$ cat src/rtl/rs_age_select_pkg.sv
`default_nettype none
// ============================================================================
// Module   : rs_age_select_pkg
// Brief    : Shared types, build defaults and operand-source helper for the
//            rs_age_select reservation station.
// Revision : 1.0
// ============================================================================

`ifndef RS_SIZE_BIT
`define RS_SIZE_BIT 2
`endif
`ifndef ROB_WIDTH_BIT
`define ROB_WIDTH_BIT 4
`endif
`ifndef RS_TYPE_BIT
`define RS_TYPE_BIT 4
`endif
`ifndef NUM_CDB
`define NUM_CDB 2
`endif

package rs_age_select_pkg;

    localparam int DATA_W = 32;

    typedef struct packed {
        logic              hit;
        logic [DATA_W-1:0] value;
    } cdb_hit_t;

    typedef enum logic [1:0] {
        OPND_STORED  = 2'd0,
        OPND_BYPASS  = 2'd1,
        OPND_PENDING = 2'd2
    } opnd_src_e;

    function automatic opnd_src_e opnd_src(input logic has_dep, input logic hit);
        if (!has_dep) begin
            return OPND_STORED;
        end else if (hit) begin
            return OPND_BYPASS;
        end else begin
            return OPND_PENDING;
        end
    endfunction

endpackage

`default_nettype wire

$ cat src/rtl/rs_pick.sv
`default_nettype none
// ============================================================================
// Module   : rs_pick
// Brief    : Issue selector. Lowest-index ready entry by default; with
//            RS_AGE_ORDER_EN defined, the oldest ready entry via an age matrix.
// Revision : 1.0
// ============================================================================

module rs_pick #(
    parameter int N     = 4,
    parameter int IDX_W = 2
) (
    input  logic [N-1:0]     ready,
`ifdef RS_AGE_ORDER_EN
    input  logic [N*N-1:0]   older,
`endif
    output logic [N-1:0]     grant,
    output logic [IDX_W-1:0] idx,
    output logic             any
);

    logic [N-1:0] cand;

`ifdef RS_AGE_ORDER_EN
    // Row e of the matrix marks the entries older than e.
    for (genvar e = 0; e < N; e++) begin : g_age
        assign cand[e] = ready[e] && !(|(older[e*N +: N] & ready));
    end
`else
    assign cand = ready;
`endif

    always_comb begin
        grant = '0;
        idx   = '0;
        any   = 1'b0;
        for (int e = 0; e < N; e++) begin
            if (cand[e] && !any) begin
                any      = 1'b1;
                grant[e] = 1'b1;
                idx      = IDX_W'(e);
            end
        end
    end

endmodule

`default_nettype wire

$ cat src/rtl/rs_age_select.sv
`default_nettype none
// ============================================================================
// Module   : rs_age_select
// Brief    : Reservation station with NUM_CDB-channel wakeup/bypass, issue
//            handshake, flush and occupancy. RS_AGE_ORDER_EN selects age order.
// Revision : 1.0
// ============================================================================

module rs_age_select
    import rs_age_select_pkg::*;
#(
    parameter int RS_SIZE_BIT = `RS_SIZE_BIT,
    parameter int NUM_CDB     = `NUM_CDB,
    parameter int ROB_W       = `ROB_WIDTH_BIT,
    parameter int TYPE_W      = `RS_TYPE_BIT
) (
    input  logic                      clk_in,
    input  logic                      rst_n_in,
    input  logic                      rdy_in,
    input  logic                      flush,
    input  logic                      inst_valid,
    input  logic [TYPE_W-1:0]         inst_type,
    input  logic [ROB_W-1:0]          inst_rob_id,
    input  logic [DATA_W-1:0]         inst_r1,
    input  logic [DATA_W-1:0]         inst_r2,
    input  logic [ROB_W-1:0]          inst_dep1,
    input  logic [ROB_W-1:0]          inst_dep2,
    input  logic                      inst_has_dep1,
    input  logic                      inst_has_dep2,
    input  logic [NUM_CDB-1:0]        cdb_valid,
    input  logic [NUM_CDB*ROB_W-1:0]  cdb_rob_id,
    input  logic [NUM_CDB*DATA_W-1:0] cdb_value,
    output logic                      full,
    output logic [RS_SIZE_BIT:0]      count,
    output logic                      overflow,
    output logic                      issue_valid,
    input  logic                      issue_ready,
    output logic [TYPE_W-1:0]         issue_type,
    output logic [ROB_W-1:0]          issue_rob_id,
    output logic [DATA_W-1:0]         issue_r1,
    output logic [DATA_W-1:0]         issue_r2
);

    localparam int DEPTH = 1 << RS_SIZE_BIT;
    localparam int CNT_W = RS_SIZE_BIT + 1;

    logic [DEPTH-1:0]  busy_q, busy_d;
    logic [DEPTH-1:0]  has_dep1_q, has_dep1_d, has_dep2_q, has_dep2_d;
    logic [ROB_W-1:0]  rob_q  [DEPTH];
    logic [ROB_W-1:0]  rob_d  [DEPTH];
    logic [TYPE_W-1:0] type_q [DEPTH];
    logic [TYPE_W-1:0] type_d [DEPTH];
    logic [DATA_W-1:0] r1_q   [DEPTH];
    logic [DATA_W-1:0] r1_d   [DEPTH];
    logic [DATA_W-1:0] r2_q   [DEPTH];
    logic [DATA_W-1:0] r2_d   [DEPTH];
    logic [ROB_W-1:0]  dep1_q [DEPTH];
    logic [ROB_W-1:0]  dep1_d [DEPTH];
    logic [ROB_W-1:0]  dep2_q [DEPTH];
    logic [ROB_W-1:0]  dep2_d [DEPTH];
    logic [CNT_W-1:0]  count_q, count_d;
    logic              overflow_q, overflow_d;

    // Lowest-index valid channel carrying the tag wins.
    function automatic cdb_hit_t cdb_lookup(input logic [ROB_W-1:0] tag);
        cdb_hit_t res;
        res = '0;
        for (int k = NUM_CDB - 1; k >= 0; k--) begin
            if (cdb_valid[k] && (cdb_rob_id[k*ROB_W +: ROB_W] == tag)) begin
                res.hit   = 1'b1;
                res.value = cdb_value[k*DATA_W +: DATA_W];
            end
        end
        return res;
    endfunction

    cdb_hit_t          hit1  [DEPTH];
    cdb_hit_t          hit2  [DEPTH];
    logic [DATA_W-1:0] opnd1 [DEPTH];
    logic [DATA_W-1:0] opnd2 [DEPTH];
    logic [DEPTH-1:0]  ready;

    for (genvar e = 0; e < DEPTH; e++) begin : g_entry
        assign hit1[e]  = cdb_lookup(dep1_q[e]);
        assign hit2[e]  = cdb_lookup(dep2_q[e]);
        assign opnd1[e] = has_dep1_q[e] ? hit1[e].value : r1_q[e];
        assign opnd2[e] = has_dep2_q[e] ? hit2[e].value : r2_q[e];
        assign ready[e] = busy_q[e]
                       && (!has_dep1_q[e] || hit1[e].hit)
                       && (!has_dep2_q[e] || hit2[e].hit);
    end

    cdb_hit_t          ins_hit1, ins_hit2;
    logic [DATA_W-1:0] ins_r1, ins_r2;
    logic              ins_has1, ins_has2;

    assign ins_hit1 = cdb_lookup(inst_dep1);
    assign ins_hit2 = cdb_lookup(inst_dep2);

    always_comb begin
        ins_r1   = inst_r1;
        ins_has1 = 1'b0;
        case (opnd_src(inst_has_dep1, ins_hit1.hit))
            OPND_STORED:  ins_r1 = inst_r1;
            OPND_BYPASS:  ins_r1 = ins_hit1.value;
            default:      ins_has1 = 1'b1;
        endcase
        ins_r2   = inst_r2;
        ins_has2 = 1'b0;
        case (opnd_src(inst_has_dep2, ins_hit2.hit))
            OPND_STORED:  ins_r2 = inst_r2;
            OPND_BYPASS:  ins_r2 = ins_hit2.value;
            default:      ins_has2 = 1'b1;
        endcase
    end

    logic [RS_SIZE_BIT-1:0] ins_idx;
    logic                   ins_found;

    always_comb begin
        ins_idx   = '0;
        ins_found = 1'b0;
        for (int e = 0; e < DEPTH; e++) begin
            if (!busy_q[e] && !ins_found) begin
                ins_found = 1'b1;
                ins_idx   = RS_SIZE_BIT'(e);
            end
        end
    end

    logic [DEPTH-1:0]       grant;
    logic [RS_SIZE_BIT-1:0] pick_idx;
    logic                   pick_any;
    logic                   accept;
    logic                   handshake;

`ifdef RS_AGE_ORDER_EN
    logic [DEPTH*DEPTH-1:0] older_q, older_d;
`endif

    rs_pick #(
        .N     (DEPTH),
        .IDX_W (RS_SIZE_BIT)
    ) u_pick (
        .ready (ready),
`ifdef RS_AGE_ORDER_EN
        .older (older_q),
`endif
        .grant (grant),
        .idx   (pick_idx),
        .any   (pick_any)
    );

    assign full         = &busy_q;
    assign count        = count_q;
    assign overflow     = overflow_q;
    assign accept       = inst_valid && ins_found;
    assign issue_valid  = pick_any && rdy_in && !flush;
    assign handshake    = issue_valid && issue_ready;
    assign issue_type   = issue_valid ? type_q[pick_idx] : '0;
    assign issue_rob_id = issue_valid ? rob_q[pick_idx]  : '0;
    assign issue_r1     = issue_valid ? opnd1[pick_idx]  : '0;
    assign issue_r2     = issue_valid ? opnd2[pick_idx]  : '0;

    always_comb begin
        busy_d     = busy_q;
        has_dep1_d = has_dep1_q;
        has_dep2_d = has_dep2_q;
        rob_d      = rob_q;
        type_d     = type_q;
        r1_d       = r1_q;
        r2_d       = r2_q;
        dep1_d     = dep1_q;
        dep2_d     = dep2_q;
        count_d    = count_q;
        overflow_d = overflow_q || (inst_valid && full);
        if (flush) begin
            busy_d  = '0;
            count_d = '0;
        end else begin
            for (int e = 0; e < DEPTH; e++) begin
                if (has_dep1_q[e] && hit1[e].hit) begin
                    has_dep1_d[e] = 1'b0;
                    r1_d[e]       = hit1[e].value;
                end
                if (has_dep2_q[e] && hit2[e].hit) begin
                    has_dep2_d[e] = 1'b0;
                    r2_d[e]       = hit2[e].value;
                end
            end
            if (handshake) begin
                busy_d = busy_d & ~grant;
            end
            // The insert slot is free, so it never collides with the issued one.
            if (accept) begin
                busy_d[ins_idx]     = 1'b1;
                rob_d[ins_idx]      = inst_rob_id;
                type_d[ins_idx]     = inst_type;
                r1_d[ins_idx]       = ins_r1;
                r2_d[ins_idx]       = ins_r2;
                has_dep1_d[ins_idx] = ins_has1;
                has_dep2_d[ins_idx] = ins_has2;
                dep1_d[ins_idx]     = inst_dep1;
                dep2_d[ins_idx]     = inst_dep2;
            end
            count_d = count_q + CNT_W'(accept) - CNT_W'(handshake);
        end
    end

`ifdef RS_AGE_ORDER_EN
    always_comb begin
        older_d = older_q;
        if (flush) begin
            older_d = '0;
        end else begin
            if (handshake) begin
                for (int e = 0; e < DEPTH; e++) begin
                    older_d[e*DEPTH + int'(pick_idx)] = 1'b0;
                end
            end
            if (accept) begin
                older_d[int'(ins_idx)*DEPTH +: DEPTH] =
                    busy_q & ~(grant & {DEPTH{handshake}});
            end
        end
    end
`endif

    always_ff @(posedge clk_in) begin
        if (!rst_n_in) begin
            busy_q     <= '0;
            count_q    <= '0;
            overflow_q <= 1'b0;
`ifdef RS_AGE_ORDER_EN
            older_q    <= '0;
`endif
        end else if (rdy_in) begin
            busy_q     <= busy_d;
            count_q    <= count_d;
            overflow_q <= overflow_d;
`ifdef RS_AGE_ORDER_EN
            older_q    <= older_d;
`endif
        end
    end

    // Payload is only meaningful while busy, so it needs no reset.
    always_ff @(posedge clk_in) begin
        if (rdy_in) begin
            has_dep1_q <= has_dep1_d;
            has_dep2_q <= has_dep2_d;
            rob_q      <= rob_d;
            type_q     <= type_d;
            r1_q       <= r1_d;
            r2_q       <= r2_d;
            dep1_q     <= dep1_d;
            dep2_q     <= dep2_d;
        end
    end

endmodule

`default_nettype wire

$ cat config.mk
export PLATFORM = ihp-sg13g2
export DESIGN_NAME = rs_age_select
export DESIGN_NICKNAME = d
export VERILOG_FILES = /design/src/rtl/rs_age_select_pkg.sv /design/src/rtl/rs_pick.sv /design/src/rtl/rs_age_select.sv
export SDC_FILE = /design/constraint.sdc
export NUM_CORES = 1
export LEC_CHECK = 0
export ABC_AREA = 1
export BUFFER_PORTS_ARGS = -buffer_cell sg13g2_buf_2
export CAP_MARGIN = 10
export CORE_MARGIN = 18
export CORE_UTILIZATION = 55
export DETAILED_ROUTE_END_ITERATION = 10
export PLACE_DENSITY = 0.75
export SKIP_CTS_REPAIR_TIMING = 1
export SYNTH_ARGS = -nofsm -noshare
export SYNTH_HDL_FRONTEND = slang
export SYNTH_SLANG_ARGS = --single-unit
$ cat constraint.sdc
create_clock -name clk_in -period 3.3 [get_ports clk_in]
set_input_delay 0.66 -clock clk_in [delete_from_list [all_inputs] [get_ports clk_in]]
set_output_delay 0.66 -clock clk_in [all_outputs]
set_load 0.1 [all_outputs]
$ cat ihp-sg13g2_excerpts/config.mk
# Some lines of ihp-sg13g2/config.mk
# The design's config.mk overrides what is set with ?=.
export DONT_USE_CELLS += \
sg13g2_lgcp_1 \
sg13g2_sighold \
sg13g2_slgcp_1 \
sg13g2_dfrbp_2
export IO_PLACER_V ?= Metal2
export IO_PLACER_H ?= Metal3
export CORE_MARGIN ?= 17.5
export PLACE_DENSITY ?= 0.65
export MIN_ROUTING_LAYER    ?= Metal2
export MAX_ROUTING_LAYER    ?= Metal5
$ cat ihp-sg13g2_excerpts/tech.lef
# Some lines of ihp-sg13g2/lef/sg13g2_tech.lef
LAYER Metal1
  TYPE ROUTING ;
  DIRECTION HORIZONTAL ;
  PITCH 0.42 ;
  WIDTH 0.16 ;
END Metal1
LAYER Metal2
  TYPE ROUTING ;
  DIRECTION VERTICAL ;
  PITCH 0.48 ;
  WIDTH 0.20 ;
END Metal2
LAYER Metal3
  TYPE ROUTING ;
  DIRECTION HORIZONTAL ;
  PITCH 0.42 ;
  WIDTH 0.20 ;
END Metal3
LAYER Metal4
  TYPE ROUTING ;
  DIRECTION VERTICAL ;
  PITCH 0.48 ;
  WIDTH 0.20 ;
END Metal4
LAYER Metal5
  TYPE ROUTING ;
  DIRECTION HORIZONTAL ;
  PITCH 0.42 ;
  WIDTH 0.20 ;
END Metal5
# Some lines of ihp-sg13g2/lef/sg13g2_stdcell.lef
SITE CoreSite
  CLASS CORE ;
  SIZE 0.48 BY 3.78 ;
END CoreSite
$ cat ihp-sg13g2_excerpts/setRC.tcl
# Some lines of ihp-sg13g2/setRC.tcl
# Resistance in kohm and capacitance in pF, per um of wire. Final timing uses extracted values instead.
set_layer_rc -layer Metal2 -resistance 2.53519E-03 -capacitance 1.69121E-04
set_layer_rc -layer Metal3 -resistance 1.54329E-03 -capacitance 1.82832E-04
set_layer_rc -layer Metal4 -resistance 6.31424E-04 -capacitance 1.66454E-04
set_layer_rc -layer Metal5 -resistance 6.84051E-04 -capacitance 8.57431E-05
set_wire_rc -signal -resistance 2.07259E-03 -capacitance 1.73072E-04
set_wire_rc -clock -resistance 2.48603E-03 -capacitance 1.44812E-04
$ cat ihp-sg13g2_excerpts/cells.lib
/* An excerpt, not the whole library; the values are those that the flow read. It holds, for a
   selection of cell families, the type with the most total area after synthesis of run 1. It also
   covers part of the worst setup path after synthesis of run 1. Some of that path's arcs have their
   delay table, with only the index points near the path's slews and loads. Of an arc's conditions,
   only those that set its delay on the path are kept. Further tables are examples, with their first
   few index points only. Everything else is left out. */
/* ihp-sg13g2/lib/sg13g2_stdcell_typ_1p20V_25C.lib */
library (sg13g2_stdcell_typ_1p20V_25C) {
  delay_model : table_lookup;
  capacitive_load_unit (1,pf);
  leakage_power_unit : "1pW";
  time_unit : "1ns";
  voltage_unit : "1V";
  nom_temperature : 25;
  nom_voltage : 1.2;
  operating_conditions (sg13g2_stdcell_typ_1p20V_25C) {
    process : 1;
    temperature : 25;
    voltage : 1.2;
  }
  power_lut_template (POWER_7x7ds1) {
    variable_1 : input_transition_time;
    variable_2 : total_output_net_capacitance;
  }
  lu_table_template (TIMING_DELAY_7x7ds1) {
    variable_1 : input_net_transition;
    variable_2 : total_output_net_capacitance;
  }
  power_lut_template (passive_POWER_7x1ds1) {
    variable_1 : input_transition_time;
  }
  cell (sg13g2_a21oi_1) {
    area : 9.072;
    cell_leakage_power : 114.477;
    pin (Y) {
      direction : "output";
      function : "!((A1*A2)+B1)";
      max_capacitance : 0.3;
      timing () {
        related_pin : "A2";
        timing_sense : negative_unate;
        timing_type : combinational;
        cell_rise (TIMING_DELAY_7x7ds1) {
          index_1 ("0.0186, 0.0966");
          index_2 ("0.0648, 0.108");
          values ( \
            "0.42621, 0.675843", \
            "0.459486, 0.709508" \
          );
        }
      }
    }
    pin (A1) {
      direction : "input";
      capacitance : 0.00301392;
    }
    pin (A2) {
      direction : "input";
      capacitance : 0.00304949;
    }
    pin (B1) {
      direction : "input";
      capacitance : 0.00287829;
    }
  }
  cell (sg13g2_buf_8) {
    area : 23.5872;
    pin (X) {
      direction : "output";
      function : "A";
      max_capacitance : 2.4;
      timing () {
        related_pin : "A";
        timing_sense : positive_unate;
        timing_type : combinational;
        cell_rise (TIMING_DELAY_7x7ds1) {
          index_1 ("0.0186, 0.0966");
          index_2 ("0.001, 0.1872");
          values ( \
            "0.0558704, 0.128711", \
            "0.0936785, 0.167695" \
          );
        }
      }
    }
    pin (A) {
      direction : "input";
      capacitance : 0.00856578;
    }
  }
  cell (sg13g2_dfrbpq_1) {
    area : 48.9888;
    cell_leakage_power : 510.516;
    pin (Q) {
      direction : "output";
      function : "IQ";
      max_capacitance : 0.3;
    }
    pin (CLK) {
      direction : "input";
      capacitance : 0.00276968;
      internal_power () {
        rise_power (passive_POWER_7x1ds1) {
          index_1 ("0.0186, 0.0966");
          values ( \
            "0.0110468, 0.0106605" \
          );
        }
      }
    }
    pin (D) {
      direction : "input";
      capacitance : 0.00141962;
    }
    pin (RESET_B) {
      direction : "input";
      capacitance : 0.00508666;
    }
    ff (IQ,IQN) {
      clear : "RESET_B'";
      clocked_on : "CLK";
      next_state : "D";
    }
  }
  cell (sg13g2_inv_1) {
    area : 5.4432;
    pin (Y) {
      direction : "output";
      function : "!(A)";
      max_capacitance : 0.3;
      timing () {
        related_pin : "A";
        timing_sense : negative_unate;
        timing_type : combinational;
        cell_fall (TIMING_DELAY_7x7ds1) {
          index_1 ("0.0186, 0.0966");
          index_2 ("0.001, 0.0234");
          values ( \
            "0.0198838, 0.0721482", \
            "0.0396842, 0.11785" \
          );
        }
      }
    }
    pin (A) {
      direction : "input";
      capacitance : 0.00286745;
    }
  }
  cell (sg13g2_nand3_1) {
    area : 9.072;
    pin (Y) {
      direction : "output";
      function : "!(A*B*C)";
      max_capacitance : 0.3;
      timing () {
        related_pin : "C";
        timing_sense : negative_unate;
        timing_type : combinational;
        cell_fall (TIMING_DELAY_7x7ds1) {
          index_1 ("0.0186, 0.0966");
          index_2 ("0.001, 0.0234");
          values ( \
            "0.0571511, 0.192513", \
            "0.0828929, 0.223763" \
          );
        }
      }
    }
    pin (A) {
      direction : "input";
      capacitance : 0.00287977;
    }
    pin (B) {
      direction : "input";
      capacitance : 0.00300949;
    }
    pin (C) {
      direction : "input";
      capacitance : 0.00297917;
    }
  }
  cell (sg13g2_nor2b_2) {
    area : 12.7008;
    pin (Y) {
      direction : "output";
      function : "!(A+!B_N)";
      max_capacitance : 0.6;
      timing () {
        related_pin : "B_N";
        timing_sense : positive_unate;
        timing_type : combinational;
        cell_rise (TIMING_DELAY_7x7ds1) {
          index_1 ("0.0186, 0.0966");
          index_2 ("0.001, 0.0468, 0.078");
          values ( \
            "0.0785573, 0.213982, 0.30378", \
            "0.116584, 0.252127, 0.34221" \
          );
        }
      }
    }
    pin (A) {
      direction : "input";
      capacitance : 0.00567165;
    }
    pin (B_N) {
      direction : "input";
      capacitance : 0.00268047;
    }
  }
  cell (sg13g2_o21ai_1) {
    area : 9.072;
    cell_leakage_power : 126.64;
    pin (Y) {
      direction : "output";
      function : "!((A1+A2)*B1)";
      max_capacitance : 0.3;
      internal_power () {
        related_pin : "B1";
        rise_power (POWER_7x7ds1) {
          index_1 ("0.0186, 0.0966");
          index_2 ("0.001, 0.0234");
          values ( \
            "0.00172614, 0.00224959", \
            "0.00156982, 0.00200902" \
          );
        }
      }
    }
    pin (A1) {
      direction : "input";
      capacitance : 0.00337155;
    }
    pin (A2) {
      direction : "input";
      capacitance : 0.0033406;
    }
    pin (B1) {
      direction : "input";
      capacitance : 0.00320963;
    }
  }
  cell (sg13g2_xor2_1) {
    area : 14.5152;
    pin (X) {
      direction : "output";
      function : "(A^B)";
      max_capacitance : 0.3;
      timing () {
        related_pin : "A";
        timing_sense : positive_unate;
        timing_type : combinational;
        when : "!B";
        cell_fall (TIMING_DELAY_7x7ds1) {
          index_1 ("0.0186, 0.0966, 0.174");
          index_2 ("0.001, 0.0234");
          values ( \
            "0.0876569, 0.14919", \
            "0.116582, 0.179129", \
            "0.136023, 0.200303" \
          );
        }
      }
    }
    pin (A) {
      direction : "input";
      capacitance : 0.00574527;
    }
    pin (B) {
      direction : "input";
      capacitance : 0.00513561;
    }
  }
}
Word level (Yosys, flattened, before mapping)
Cells that the tools add are included.
W data, S select, Z words.
{ "word_totals": {"latchBits": 0, "n_memories": 0, "in_bits": 162, "wordCells": 270, "ram_bits": 0, "register_bits": 336, "rom_bits": 0} }
{ "op_classes": {"order_cmp": 5, "n_reduce_logical": 82, "mul": 0, "shift": 0, "add_sub_neg": 2, "div_mod_pow": 0, "n_eq_ne": 22, "muxes": 124, "bitwise": 6} }
{ "ops": {"columns": ["cell", "count"], "rows": [
  ["$mux W32", 33],
  ["$mux W33", 20],
  ["$bwmux W128", 2],
  ["$mux W128", 2],
  ["$bmux W32 S2", 2],
  ["$eq A4 B4 Y1", 20],
  ["$bwmux W16", 4],
  ["$demux W32 S2", 1],
  ["$mux W4", 13],
  ["$logic_and A1 B1 Y1", 49],
  ["$mux W1", 32],
  ["$logic_not A1 Y1", 17],
  ["$bmux W4 S2", 2],
  ["$mux W2", 8],
  ["$logic_or A1 B1 Y1", 9],
  ["$bwmux W4", 2],
  ["$demux W4 S2", 1],
  ["$ge A3 B3 Y1 const B", 2],
  ["$not A2 Y3", 2],
  ["$and A4 B4 Y4", 1],
  ["$eq A2 B1 Y1 const B", 2],
  ["$logic_not A2 Y1", 2],
  ["$not A4 Y4", 1],
  ["$or A4 B4 Y4", 1],
  ["12 further kinds", 13]
]} }

Longest topological paths before layout
Gate-level depths: netlist of run 1.
{ "logic_depth": {"ltp_word": 25, "ltp_mapped": 20, "depth_no_buf": 18} }

Cells and area by module
Synthesis of run 1 repeated with hierarchy kept, for this count alone.
{ "unflattened": {"cells_unflattened": 4858, "area_unflattened_um2": 56681.5} }
{ "modules_own_cells": {"columns": ["mod", "cells_per_inst", "seq_area_each_um2", "n_inst", "area_each_um2"], "rows": [
  ["rs_age_select", 4845, 16460.2, 1, 56581.7],
  ["rs_pick", 13, 0.0, 1, 99.8]
]} }

Worst setup path after synthesis of run 1
No wires, ideal clock.
{ "synth_path": {"path_type": "input to output", "from": "input port cdb_rob_id[3]", "to": "output port issue_r2[25]", "required_ns": 2.640, "n_path_buf": 7, "arrival_ns": 2.535, "slack_ns": 0.105, "cell_stages": 18, "cell_sequence": "buf_8 buf_16 xor2_1 nor2_1 nand3_1 buf_2 nand3_1 nor2b_2 inv_1 nand2_1 buf_8 nand2_2 buf_8 buf_8 buf_4 nand2_1 nand3_1 a21oi_1"} }
{ "synth_via": {"elab_chain_cells": 21, "elab_cells_between_ends": 64, "cone_classes": "eq/ne (8); mux (23); bitwise (1); reduce/logical (32)"} }
{ "synth_lines": {"columns": ["element", "line_no", "source"], "rows": [
  ["start: declaration", "rs_age_select.sv:31", "input logic [NUM_CDB*ROB_W-1:0] cdb_rob_id,"],
  ["$eq A4 B4 Y1", "rs_age_select.sv:69", "if (cdb_valid[k] && (cdb_rob_id[k*ROB_W +: ROB_W] == tag)) begin"],
  ["$logic_and A1 B1 Y1", "rs_age_select.sv:69", null],
  ["$mux W33", "rs_age_select.sv:69", null],
  ["$logic_or A1 B1 Y1", "rs_age_select.sv:89", "&& (!has_dep1_q[e] || hit1[e].hit)"],
  ["$logic_and A1 B1 Y1", "rs_age_select.sv:89", null],
  ["$logic_and A1 B1 Y1", "rs_age_select.sv:90", "&& (!has_dep2_q[e] || hit2[e].hit);"],
  ["$mux W1", "rs_pick.sv:38", "if (cand[e] && !any) begin"],
  ["$logic_not A1 Y1", "rs_pick.sv:38", null],
  ["(+4 left out)", null, null],
  ["$mux W1", "rs_pick.sv:38", null],
  ["$logic_not A1 Y1", "rs_pick.sv:38", null],
  ["$logic_and A1 B1 Y1", "rs_pick.sv:38", null],
  ["$mux W2", "rs_pick.sv:38", null],
  ["$not A2 Y3 (not written as such)", "rs_age_select.sv:163", "assign issue_r2 = issue_valid ? opnd2[pick_idx] : '0;"],
  ["$bmux W32 S2", "rs_age_select.sv:163", null],
  ["$mux W32 (not written as such) (2 in series)", "rs_age_select.sv:163", null],
  ["$mux W32 (*)", "rs_age_select.sv:163", null],
  ["end: declaration", "rs_age_select.sv:41", "output logic [DATA_W-1:0] issue_r2"]
]} }
Every way passes the cells marked *; elsewhere a longest branch is shown, timed or not. The select of a mux whose other input is x is not followed.

Final worst setup path of run 1
{ "layout_path": {"from": "input port cdb_rob_id[5]", "to": "output port issue_r1[17]"} }
{ "layout_via": {"elab_chain_cells": 22, "elab_cells_between_ends": 72, "cone_classes": "eq/ne (8); mux (31); bitwise (1); reduce/logical (32)"} }
{ "layout_lines": {"columns": ["element", "line_no", "source"], "rows": [
  ["$eq A4 B4 Y1", "rs_age_select.sv:69", null],
  ["$logic_and A1 B1 Y1", "rs_age_select.sv:69", null],
  ["$mux W33 (2 in series)", "rs_age_select.sv:69", null],
  ["$logic_or A1 B1 Y1", "rs_age_select.sv:89", null],
  ["$logic_and A1 B1 Y1", "rs_age_select.sv:89", null],
  ["$logic_and A1 B1 Y1", "rs_age_select.sv:90", null],
  ["$mux W1", "rs_pick.sv:38", null],
  ["$logic_not A1 Y1", "rs_pick.sv:38", null],
  ["(+4 left out)", null, null],
  ["$mux W1", "rs_pick.sv:38", null],
  ["$logic_not A1 Y1", "rs_pick.sv:38", null],
  ["$logic_and A1 B1 Y1", "rs_pick.sv:38", null],
  ["$mux W2", "rs_pick.sv:38", null],
  ["$not A2 Y3 (not written as such)", "rs_age_select.sv:162", "assign issue_r1 = issue_valid ? opnd1[pick_idx] : '0;"],
  ["$bmux W32 S2", "rs_age_select.sv:162", null],
  ["$mux W32 (not written as such) (2 in series)", "rs_age_select.sv:162", null],
  ["$mux W32 (*)", "rs_age_select.sv:162", null],
  ["end: declaration", "rs_age_select.sv:40", "output logic [DATA_W-1:0] issue_r1,"]
]} }
Marks and branches as above.

The excerpt's cells in the synthesized netlist of run 1
{ "synth_cell_usage": {"columns": ["cell", "count", "total_area_um2"], "rows": [
  ["dfrbpq_1", 336, 16460.2],
  ["o21ai_1", 628, 5697.2],
  ["a21oi_1", 558, 5062.2],
  ["inv_1", 369, 2008.5],
  ["nand3_1", 174, 1578.5],
  ["buf_8", 28, 660.4],
  ["xor2_1", 11, 159.7],
  ["nor2b_2", 1, 12.7],
  ["types not in the excerpt (25)", 1784, 15217.0],
  ["all cells", 3889, 46856.5]
]} }

Cell delays on the worst setup path before layout of run 1
No wires, ideal clock.
{ "synth_path_start": {"path_type": "input to output", "input_arrival_ns": 0.6600} }
{ "synth_path_arcs": {"columns": ["cell", "arc", "edge_in_out", "in_slew_ns", "fanout", "output_load_pF", "cell_delay_ns", "t_out_ns"], "rows": [
  ["buf_8", "A->X", "fall->fall", 0.0000, 3, 0.0227, 0.0618, 0.7218],
  ["buf_16", "A->X", "fall->fall", 0.0235, 10, 0.0428, 0.0729, 0.7947],
  ["xor2_1", "A->X", "fall->fall", 0.0241, 1, 0.0031, 0.0954, 0.8900],
  ["nor2_1", "A->Y", "fall->rise", 0.0474, 1, 0.0029, 0.0621, 0.9522],
  ["nand3_1", "A->Y", "rise->fall", 0.0468, 1, 0.0026, 0.0630, 1.0152],
  ["buf_2", "A->X", "fall->fall", 0.0513, 3, 0.0081, 0.0859, 1.1011],
  ["nand3_1", "B->Y", "fall->rise", 0.0271, 2, 0.0062, 0.0477, 1.1488],
  ["nor2b_2", "B_N->Y", "rise->rise", 0.0481, 3, 0.0116, 0.1244, 1.2732],
  ["inv_1", "A->Y", "rise->fall", 0.0702, 2, 0.0059, 0.0482, 1.3214],
  ["nand2_1", "A->Y", "fall->rise", 0.0342, 1, 0.0087, 0.0505, 1.3719],
  ["buf_8", "A->X", "rise->rise", 0.0526, 10, 0.0372, 0.0866, 1.4585],
  ["nand2_2", "B->Y", "rise->fall", 0.0333, 1, 0.0084, 0.0546, 1.5131],
  ["buf_8", "A->X", "fall->fall", 0.0476, 5, 0.0276, 0.0863, 1.5993],
  ["buf_8", "A->X", "fall->fall", 0.0268, 10, 0.0647, 0.0894, 1.6888],
  ["buf_4", "A->X", "fall->fall", 0.0397, 10, 0.0302, 0.0929, 1.7816],
  ["nand2_1", "A->Y", "fall->rise", 0.0382, 1, 0.0031, 0.0345, 1.8161],
  ["nand3_1", "C->Y", "rise->fall", 0.0338, 1, 0.0030, 0.0744, 1.8905],
  ["a21oi_1", "A2->Y", "fall->rise", 0.0530, 1, 0.1000, 0.6444, 2.5349]
]} }
{ "synth_path_end": {"arrival_ns": 2.5349, "required_ns": 2.6400, "slack_ns": 0.1051} }

==> summary.txt, run 1 <==
Die
  – Initial Util: 55.99%
  – Row count: 76
  – Die height: 327.9 um
  – Die Footprint: 107500 um^2
  – Well Taps: 0
  – Core area: 83700 um^2
  – I/O pins: 240
  – Die width: 327.9 um

Yosys
  – Seq cells post-synth: 336
  – Sequential area share after synthesis: 35.13%
  – Complex-gate fraction of the synthesized area: 29.59%
  – Yosys warning count: 1
  – Synth Flop Type: dfrbpq_1
  – Simple-gate share of the synthesized area: 21.48%
  – Gate Count Post-Synth: 3889
  – Yosys cell types: 33
  – Avg Inst Size Synth: 12.05 um^2
  – Largest family of logic cells by synthesized area: compound AO/OA/AOI/OAI gates
  – Post-synthesis mux area share: 0%
  – Xor and xnor area share after synthesis: 0.9913%
  – Cell Area, Synth: 46860 um^2

Layout
  – Area of the multi-input gates: 24710 um^2
  – Final cell count without fillers: 4693
  – Layout cell share with drive strength beyond 1: 11.27%
  – Synthesis-to-finish area growth: 24.64%
  – Fin nets: 4851
  – N_diodes: 0
  – Register area: 16460 um^2
  – Core Util, Final: 69.78%
  – Fillers: 4303

Power
  – Pint: 9.991 mW
  – Maximum vdd drop: 6.845 mV
  – Net Sw Frac: 22.56%
  – Static leakage: 1966 nW
  – Comb pwr share: 16.4%
  – Clock share of power: 29.7%
  – Pwr dens: 220.9 nW/um^2
  – Switch Pwr: 2.911 mW
  – Share of power burned in registers: 53.9%

Setup path
  – Worst Path Buf+Inv: 9
  – Setup Crit Path Kind: input port to primary output
  – Reg2reg setup slack: 0.87 ns
  – Kind of cell adding the most delay to the critical path: buffers and inverters
  – Worst reg2reg path depth: 15
  – RR Endpoint: r2_q[99]
  – CP Launch Type: input port
  – Crit-path slowest cell: nand3b_1
  – Largest stage delay on the critical path: 0.19 ns
  – CP Data Arrival Time: 2.56 ns
  – Setup crit end: issue_r1[17]
  – Reg2reg start: dep2_q[14]
  – Crit path max fanout: 8
  – Crit. End Element: primary output
  – Crit path from: cdb_rob_id[5]
  – Stages on the worst setup path: 19
  – CP cell instances: buf_2, buf_8, inv_8, nor2_1, nor3_1, nand4_1, buf_1, nand3_1, nand3_1, nand3b_1, nor2b_2, buf_8, buf_1, buf_2, a21oi_1, o21ai_1, a21oi_2, buf_4, buf_16
  – CP Data Required Time: 2.64 ns

Route
  – Final wirelength: 137800 um
  – DRC viols: 0
  – Initial DRC count: 3227
  – Routed wire per std cell: 29.36 um
  – Metal3 routed wirelength: 56120 um
  – TritonRoute pass-1 iters: 5
  – WL Metal2: 63450 um
  – Detailed-route via count: 30471
  – Detail Route Antenna Nets: 0
  – Routed Metal4 length: 17660 um
  – Drt via density: 6.493

Timing
  – Hold slack: 0.2882 ns
  – Final Slew Violations: 0
  – Post-route setup slack: 0.08360 ns
  – Final setup viols: 0
  – Tcrit/Tclk final: 97.47%
  – Total Neg Setup Slack: 0 ns
  – Final setup skew: 0.009309 ns
  – Tmin final: 3.216 ns
  – Fmax: 310.9 MHz
  – Relative slew margins: 73.58%
  – Final Hold Fails: 0
  – Worst-Margin Slew: 0.6624 ns
  – Unrepaired setup endpoints after global routing: yes
  – Max-fanout violation count: 0

Placement
  – Cell count after placement: 4627
  – Routability cong.: 0.5656
  – Post-Place Setup Slack: -0.06914 ns
  – Number of port buffers: 239
  – DPL Wire Length: 112800 um

Clock tree
  – TritonCTS buffer count: 51
  – Clock slew at reported path FFs: 0.02 ns
  – Root Buffer: buf_16
  – CTS tree: built
  – CTS max path bufs: 3
  – H-tree depth: 3
  – Clk Latency, worst-skew pair: 0.29 ns
  – CTS sink cnt: 336

GRT
  – First-pass GRT wire length: 202500 um
  – Vias in the first global route: 27728
  – Total grt overflow: 0
  – Largest net degree at the start of global routing: 9
  – GRT Total Usage: 16.21%
  – Initial antenna violation count: 0

Hold path
  – Worst hold-check path type: register to register

Flow run
  – Max-cap viol count: 0

Status
  – Outcome: completed
## power by group through the flow
stage               logic, mW  clock network [mW]  registers [mW]
floorplan                1.44                   0            6.88
global placement         1.98                   0            6.96
detailed placement       2.02                   0            6.99
CTS                      2.04                3.83            6.95
global route             2.33                3.99            7.01
finish                   2.12                3.83            6.96
## layout make-up
type	instances	share of cell area, %
multi-input combinational	2756	42.31
tie	336	4.175
sequential	336	28.18
inverter	384	3.715
clock buffer	57	4.427
timing repair buffer	824	17.19
## sequential cells by signal, indices dropped and copies added (netlist names)
name	flops
type_q	16
busy_q	4
r1_q	128
dep1_q	16
dep2_q	16
count	3
r2_q	128
rob_q	16
overflow	1
has_dep2_q	4
has_dep1_q	4
## synthesized netlist by cell type, types with 22 or more instances
cell      instances  area [um^2]
and2_1           33        299.4
buf_1           305         2214
a21oi_1         558         5062
buf_8            28        660.4
dfrbpq_1        336        16460
nand2_1         533         3868
buf_2            53        480.8
nand2b_1         22        199.6
nor2b_1         199         1805
buf_4            23        333.8
inv_1           369         2009
a21o_1           66        838.3
a22oi_1         201         2181
o21ai_1         628         5697
nand3_1         174         1579
nor2_1          271         1967
## layout by cell type, fill, tap and decap left out, types with 2 or more instances in the layout
| cell type | count |
|---|---|
| a21o_1 | 66 |
| a21oi_1 | 506 |
| a21oi_2 | 54 |
| a221oi_1 | 4 |
| a22oi_1 | 201 |
| and2_1 | 33 |
| buf_1 | 436 |
| buf_16 | 130 |
| buf_2 | 250 |
| buf_4 | 26 |
| buf_8 | 39 |
| dfrbpq_1 | 336 |
| inv_1 | 369 |
| inv_2 | 9 |
| inv_4 | 4 |
| nand2_1 | 528 |
| nand2_2 | 10 |
| nand2b_1 | 22 |
| nand3_1 | 174 |
| nand3b_1 | 2 |
| nand4_1 | 10 |
| nor2_1 | 271 |
| nor2_2 | 2 |
| nor2b_1 | 198 |
| nor2b_2 | 2 |
| nor3_1 | 9 |
| nor4_1 | 3 |
| o21ai_1 | 628 |
| tiehi | 336 |
| xnor2_1 | 21 |
| xor2_1 | 11 |
## stage by stage
stage | cell area (um^2) | total power, mW
6_report | 58410 | 12.90
5_1_grt | 58410 | 13.33
4_1_cts | 57890 | 12.82
3_5_place_dp | 55310 | 9.004
3_3_place_gp | 55310 | 8.939
2_1_floorplan | 49300 | 8.327
## cells by family after synthesis
logic type / after synthesis
buf+inv: 796
other cells: 1
simple gates: 1265
xor+xnor: 32
flops: 336
compound gates: 1459
## tightest hold or removal path: cells and delay by family (launching register included)
family | cells | cell delay (ns)
DFF | 1 | 0.17
AOI/OAI and AO/OA | 1 | 0.04
and+or+nand+nor | 1 | 0.04
## how the worst min path moves through the flow
stage / start / end / slack [ns] / depth (start not counted)
floorplan: rob_q[4] / rob_q[4] / 0.27 / 2
global placement: type_q[7] / type_q[7] / 0.28 / 2
detailed placement: rob_q[7] / rob_q[7] / 0.28 / 2
CTS: rob_q[7] / rob_q[7] / 0.29 / 2
global route: r2_q[38] / r2_q[38] / 0.31 / 2
finish: rob_q[6] / rob_q[6] / 0.29 / 2
## routing by layer
metal	vias up	part of all wire (%)	track usage [%]
Metal3	2079	41	23.75
Metal1	14453	-	-
Metal2	13883	46	40.89
Metal4	56	13	2.060
Metal5	-	0.39	0.1082
(Power assumes the default switching activity.)
==> run 2, diff against run 1 <==
==> constraint.sdc (replaced) <==
create_clock -name clk_in -period 4 [get_ports clk_in]
set_input_delay 0.8 -clock clk_in [delete_from_list [all_inputs] [get_ports clk_in]]
set_output_delay 0.8 -clock clk_in [all_outputs]
set_load 0.1 [all_outputs]
==> run 2 against run 1 <==
  * Clock-buffer cell count unchanged
  * Core utilization down 1.7 points
  * Wire length down 0.87%
  * Non-clock buffer count down 76
  * Worst setup slack better by 0.032 ns
  * Die area unchanged
  * Power down 18%
  * Sequential power down 18%
  * Via count down 1.5%
==> summary.txt, run 2 (synthesis results as in run 1) <==
Timing
  – Final setup viols: 0
  – Post-route setup slack: 0.1160 ns
  – Relative slew margins: 76.82%
  – Final Hold Fails: 0
  – Max-fanout violation count: 0
  – Final Slew Violations: 0
  – Hold slack: 0.2897 ns
  – Tmin final: 3.884 ns
  – Final setup skew: 0.009591 ns
  – Tcrit/Tclk final: 97.10%
  – Fmax: 257.5 MHz
  – Worst-Margin Slew: 0.5813 ns
  – Total Neg Setup Slack: 0 ns

Placement
  – DPL Wire Length: 111900 um
  – Routability cong.: 0.5766
  – Post-Place Setup Slack: 0.1023 ns
  – Number of port buffers: 239

Setup path
  – CP Data Arrival Time: 3.08 ns
  – CP Launch Type: input port
  – Crit path max fanout: 8
  – Reg2reg setup slack: 1.66 ns
  – Crit. End Element: primary output
  – CP Data Required Time: 3.20 ns
  – Setup Crit Path Kind: input port to primary output

Clock tree
  – Root Buffer: buf_16
  – Clock slew at reported path FFs: 0.02 ns
  – H-tree depth: 3
  – CTS max path bufs: 3
  – CTS sink cnt: 336
  – TritonCTS buffer count: 51
  – CTS tree: built
  – Clk Latency, worst-skew pair: 0.29 ns

Power
  – Static leakage: 2017 nW
  – Pwr dens: 186.1 nW/um^2
  – Maximum vdd drop: 6.765 mV

Layout
  – Commonest non-fill, non-tap cell in the layout: o21ai_1
  – Synthesis-to-finish area growth: 21.66%
  – Fin nets: 4775
  – N_diodes: 0
  – Most frequent cells in the layout: 628 x o21ai_1, 533 x a21oi_1, 533 x nand2_1, 457 x buf_1, 369 x inv_1
  – Regs by FF count: r1_q: 128 flops, r2_q: 128 flops
  – Layout cell share with drive strength beyond 1: 8.620%

Die
  – Die width: 327.9 um
  – Well Taps: 0
  – Initial Util: 55.99%
  – Die height: 327.9 um
  – Die Footprint: 107500 um^2
  – Core area: 83700 um^2
  – I/O pins: 240
  – Row count: 76

GRT
  – First-pass GRT wire length: 201300 um
  – Vias in the first global route: 27750
  – GRT Total Usage: 16.11%
  – Total grt overflow: 0
  – Initial antenna violation count: 0
  – Largest net degree at the start of global routing: 9

Route
  – Initial DRC count: 3186
  – WL Metal2: 62440 um
  – Routed wire per std cell: 29.58 um
  – Drt via density: 6.500
  – Detail Route Antenna Nets: 0
  – TritonRoute pass-1 iters: 5
  – Final wirelength: 136600 um
  – Routed Metal4 length: 18150 um
  – Detailed-route via count: 30012
  – DRC viols: 0
  – Metal3 routed wirelength: 55630 um

Hold path
  – Worst hold-check path type: register to register

Status
  – Outcome: completed

Flow run
  – Max-cap viol count: 0
==> run 2: metrics by stage <==
stage | cells | util (%) | total power [mW] | cell area, um^2
2_1_floorplan | 4224 | - | 6.869 | 49300
3_3_place_gp | 4554 | 64.80 | 7.341 | 54240
3_5_place_dp | 4555 | 64.81 | 7.397 | 54240
4_1_cts | 4612 | 67.89 | 10.54 | 56830
5_1_grt | 4617 | 68.12 | 10.94 | 57010
6_report | 4617 | 68.12 | 10.61 | 57010
==> run 2: layout make-up <==
cell class / count / area, um^2
multi-input combinational: 2756 / 24540
tie: 336 / 2439
clock buffer: 57 / 2586
fill: 4429 / 26690
inverter: 384 / 2170
sequential: 336 / 16460
timing repair buffer: 748 / 8822
==> run 2: final timing paths <==
| path | startpoint | end | depth (start not counted) |
|---|---|---|---|
| setup / recovery | cdb_rob_id[5] | issue_r2[7] | 19 |
| hold / removal | type_q[4] | type_q[4] | 2 |
| setup reg to reg | busy_q[0] | r2_q[67] | 10 |
| hold reg to reg | type_q[4] | type_q[4] | 2 |
==> run 2: report_power, final <==
part / switching [mW] / internal (mW)
Combinational: 1.03 / 0.673
Sequential: 0.259 / 5.48
Clock: 1.10 / 2.07
Total: 2.39 / 8.22
==> run 2: routing by layer <==
metal | GRT usage [%] | part of all wire [%] | vias up
Metal2 | 40.69 | 46 | 13625
Metal4 | 2.218 | 13 | 44
Metal1 | - | - | 14299
Metal3 | 23.51 | 41 | 2044
Metal5 | 0 | 0.26 | -
==> run 2: critical path, stage by stage <==
cell	delay [ns]
buf_2	0.13
buf_1	0.20
nor2_1	0.08
nor3_1	0.11
nand2_1	0.16
nand3_1	0.11
nand2_1	0.08
nor2_2	0.09
nor2_2	0.05
nand3b_1	0.07
buf_1	0.09
nor2b_1	0.13
buf_8	0.13
buf_8	0.10
buf_1	0.15
buf_1	0.16
nand3_1	0.11
a21oi_1	0.19
buf_16	0.14
==> run 3, diff against run 2 <==
--- a/config.mk
+++ b/config.mk
@@ -9,9 +9,9 @@
 export BUFFER_PORTS_ARGS = -buffer_cell sg13g2_buf_2
 export CAP_MARGIN = 10
 export CORE_MARGIN = 18
-export CORE_UTILIZATION = 55
+export CORE_UTILIZATION = 65
 export DETAILED_ROUTE_END_ITERATION = 10
-export PLACE_DENSITY = 0.75
+export PLACE_DENSITY = 0.87
 export SKIP_CTS_REPAIR_TIMING = 1
 export SYNTH_ARGS = -nofsm -noshare
 export SYNTH_HDL_FRONTEND = slang
==> run 3 against run 2 <==
  * Largest power group unchanged
  * Final cell count about the same
  * Critical path depth down 1
  * First-iteration DRC count up 21%
  * Clock-buffer cell count unchanged
  * Wire length down 1.7%
  * Final area down 0.63%
  * Largest cell class unchanged
  * Register-to-register slack worse by 0.06 ns
  * Core utilization up 12 points
==> summary.txt, run 3 (synthesis results as in run 1) <==
Status
  – Outcome: completed

Die
  – Initial Util: 66.13%
  – Die Footprint: 92730 um^2
  – Core area: 70870 um^2
  – Die height: 304.5 um
  – Row count: 70
  – Die width: 304.5 um
  – Well Taps: 0
  – I/O pins: 240

Clock tree
  – Clk Latency, worst-skew pair: 0.34 ns
  – CTS sink cnt: 336
  – Root Buffer: buf_8
  – CTS tree: built
  – TritonCTS buffer count: 51
  – CTS max path bufs: 3
  – Clock slew at reported path FFs: 0.03 ns
  – H-tree depth: 3

Setup path
  – Crit-path slowest cell: nand4_1
  – CP Launch Type: input port
  – Kind of cell adding the most delay to the critical path: buffers and inverters
  – Setup Crit Path Kind: input port to primary output
  – CP Data Arrival Time: 3.05 ns
  – Worst reg2reg path depth: 12
  – Largest stage delay on the critical path: 0.20 ns
  – Crit path max fanout: 8
  – CP cell instances: buf_2, inv_16, buf_1, nor2_1, nor3_1, nand4_1, buf_2, buf_1, buf_1, buf_1, nor2_1, a21oi_1, nor2b_1, a21oi_1, a21oi_1, o21ai_1, a21oi_1, buf_16
  – RR Endpoint: r2_q[70]
  – Crit. End Element: primary output
  – Reg2reg start: dep2_q[8]
  – Worst Path Buf+Inv: 8
  – Reg2reg setup slack: 1.60 ns
  – CP Data Required Time: 3.20 ns

Placement
  – Number of port buffers: 239
  – Placed cell area: 54230 um^2
  – DPL Wire Length: 108400 um
  – Routability cong.: 0.6231

Route
  – TritonRoute pass-1 iters: 5
  – Detailed-route via count: 30824
  – Routed wire per std cell: 29.05 um
  – Final wirelength: 134200 um
  – Initial DRC count: 3855
  – Detail Route Antenna Nets: 0
  – DRC viols: 0
  – Drt via density: 6.672

Hold path
  – Worst hold stages: 2
  – WHS Endpoint: rob_q[5]
  – Worst hold-check path type: register to register
  – Worst Hold Launch: rob_q[5]

Power
  – Total design power: 10.43 mW
  – Maximum vdd drop: 4.995 mV
  – Pwr dens: 184.2 nW/um^2
  – Static leakage: 1302 nW

Timing
  – Total Neg Setup Slack: 0 ns
  – Tcrit/Tclk final: 96.24%
  – Worst-Margin Slew: 0.6655 ns
  – Fmax: 259.8 MHz
  – Tmin final: 3.850 ns
  – Unrepaired setup endpoints after global routing: no
  – Hold slack: 0.2928 ns
  – Max-fanout violation count: 0
  – Final setup viols: 0
  – Relative slew margins: 73.46%
  – Final setup skew: 0.01202 ns
  – Final Slew Violations: 0
  – Final Hold Fails: 0

Layout
  – Final Instance Area: 56650 um^2
  – Synthesis-to-finish area growth: 20.89%
  – Most frequent cells in the layout: 628 x o21ai_1, 552 x a21oi_1, 533 x nand2_1, 466 x buf_1, 369 x inv_1
  – Commonest non-fill, non-tap cell in the layout: o21ai_1
  – Fillers: 3103
  – Regs by FF count: r1_q: 128 flops, r2_q: 128 flops
  – N_diodes: 0
  – Layout cell share with drive strength beyond 1: 8.074%
  – Fin nets: 4778

GRT
  – Vias in the first global route: 27933
  – Total grt overflow: 0
  – First-pass GRT wire length: 200200 um
  – Largest net degree at the start of global routing: 9
  – Initial antenna violation count: 0
  – GRT Total Usage: 18.35%

Flow run
  – Max-cap viol count: 0
-- run 3: cell type report --
class                   instances  area (um^2)  area share, %
multi-input cells            2756        24430          43.13
flip-flops and latches        336        16460          29.05
repair buffers                751         8762          15.47
tie cells                     336         2439          4.304
clock buffers                  57         2390          4.218
inverters                     384         2170          3.830
-- run 3: layer usage --
layer   global-route usage, %  up-vias  routed length (um)
Metal3                  24.45     2741               50750
Metal2                  46.26    13716               58870
Metal1                      -    14295                   -
Metal4                  5.513       72               23970
Metal5                 0.1250        -                 622
-- run 3: worst reg2reg max path, stage delays in order (launching register included) --
cell and delay, ns:
dfrbpq_1 0.19, inv_1 0.07, nand2_1 0.04, nand3_1 0.09
nor2b_1 0.07, nand3_1 0.22, a21oi_1 0.44, buf_1 0.21
a21o_1 0.15, buf_1 0.19, buf_1 0.23, buf_1 0.24
o21ai_1 0.13
-- run 3: per-stage QoR --
step           util (%)  worst slack [ns]  cells
2_1_floorplan         -            0.5251   4224
3_3_place_gp      76.51            0.2842   4563
3_5_place_dp      76.51            0.2342   4563
4_1_cts           79.88            0.2054   4620
5_1_grt           79.94          0.004298   4620
6_report          79.94            0.1503   4620
-- run 3: worst max path at each step --
stage | slack (ns) | depth (start not counted) | startpoint | to
6_report | 0.15 | 18 | cdb_rob_id[2] | issue_r1[8]
5_1_grt | 0.004 | 17 | cdb_rob_id[2] | issue_type[1]
4_1_cts | 0.21 | 19 | cdb_rob_id[2] | issue_r1[25]
3_5_place_dp | 0.23 | 17 | cdb_rob_id[2] | issue_r1[21]
3_3_place_gp | 0.28 | 17 | cdb_rob_id[2] | issue_r1[21]
2_1_floorplan | 0.53 | 18 | cdb_rob_id[3] | issue_r2[25]
-- run 3: report_power, final --
group | internal, mW | total [mW] | switching, mW
sequential | 5.47 | 5.75 | 0.272
clock | 1.90 | 2.96 | 1.06
combinational | 0.673 | 1.73 | 1.05
total | 8.05 | 10.4 | 2.39
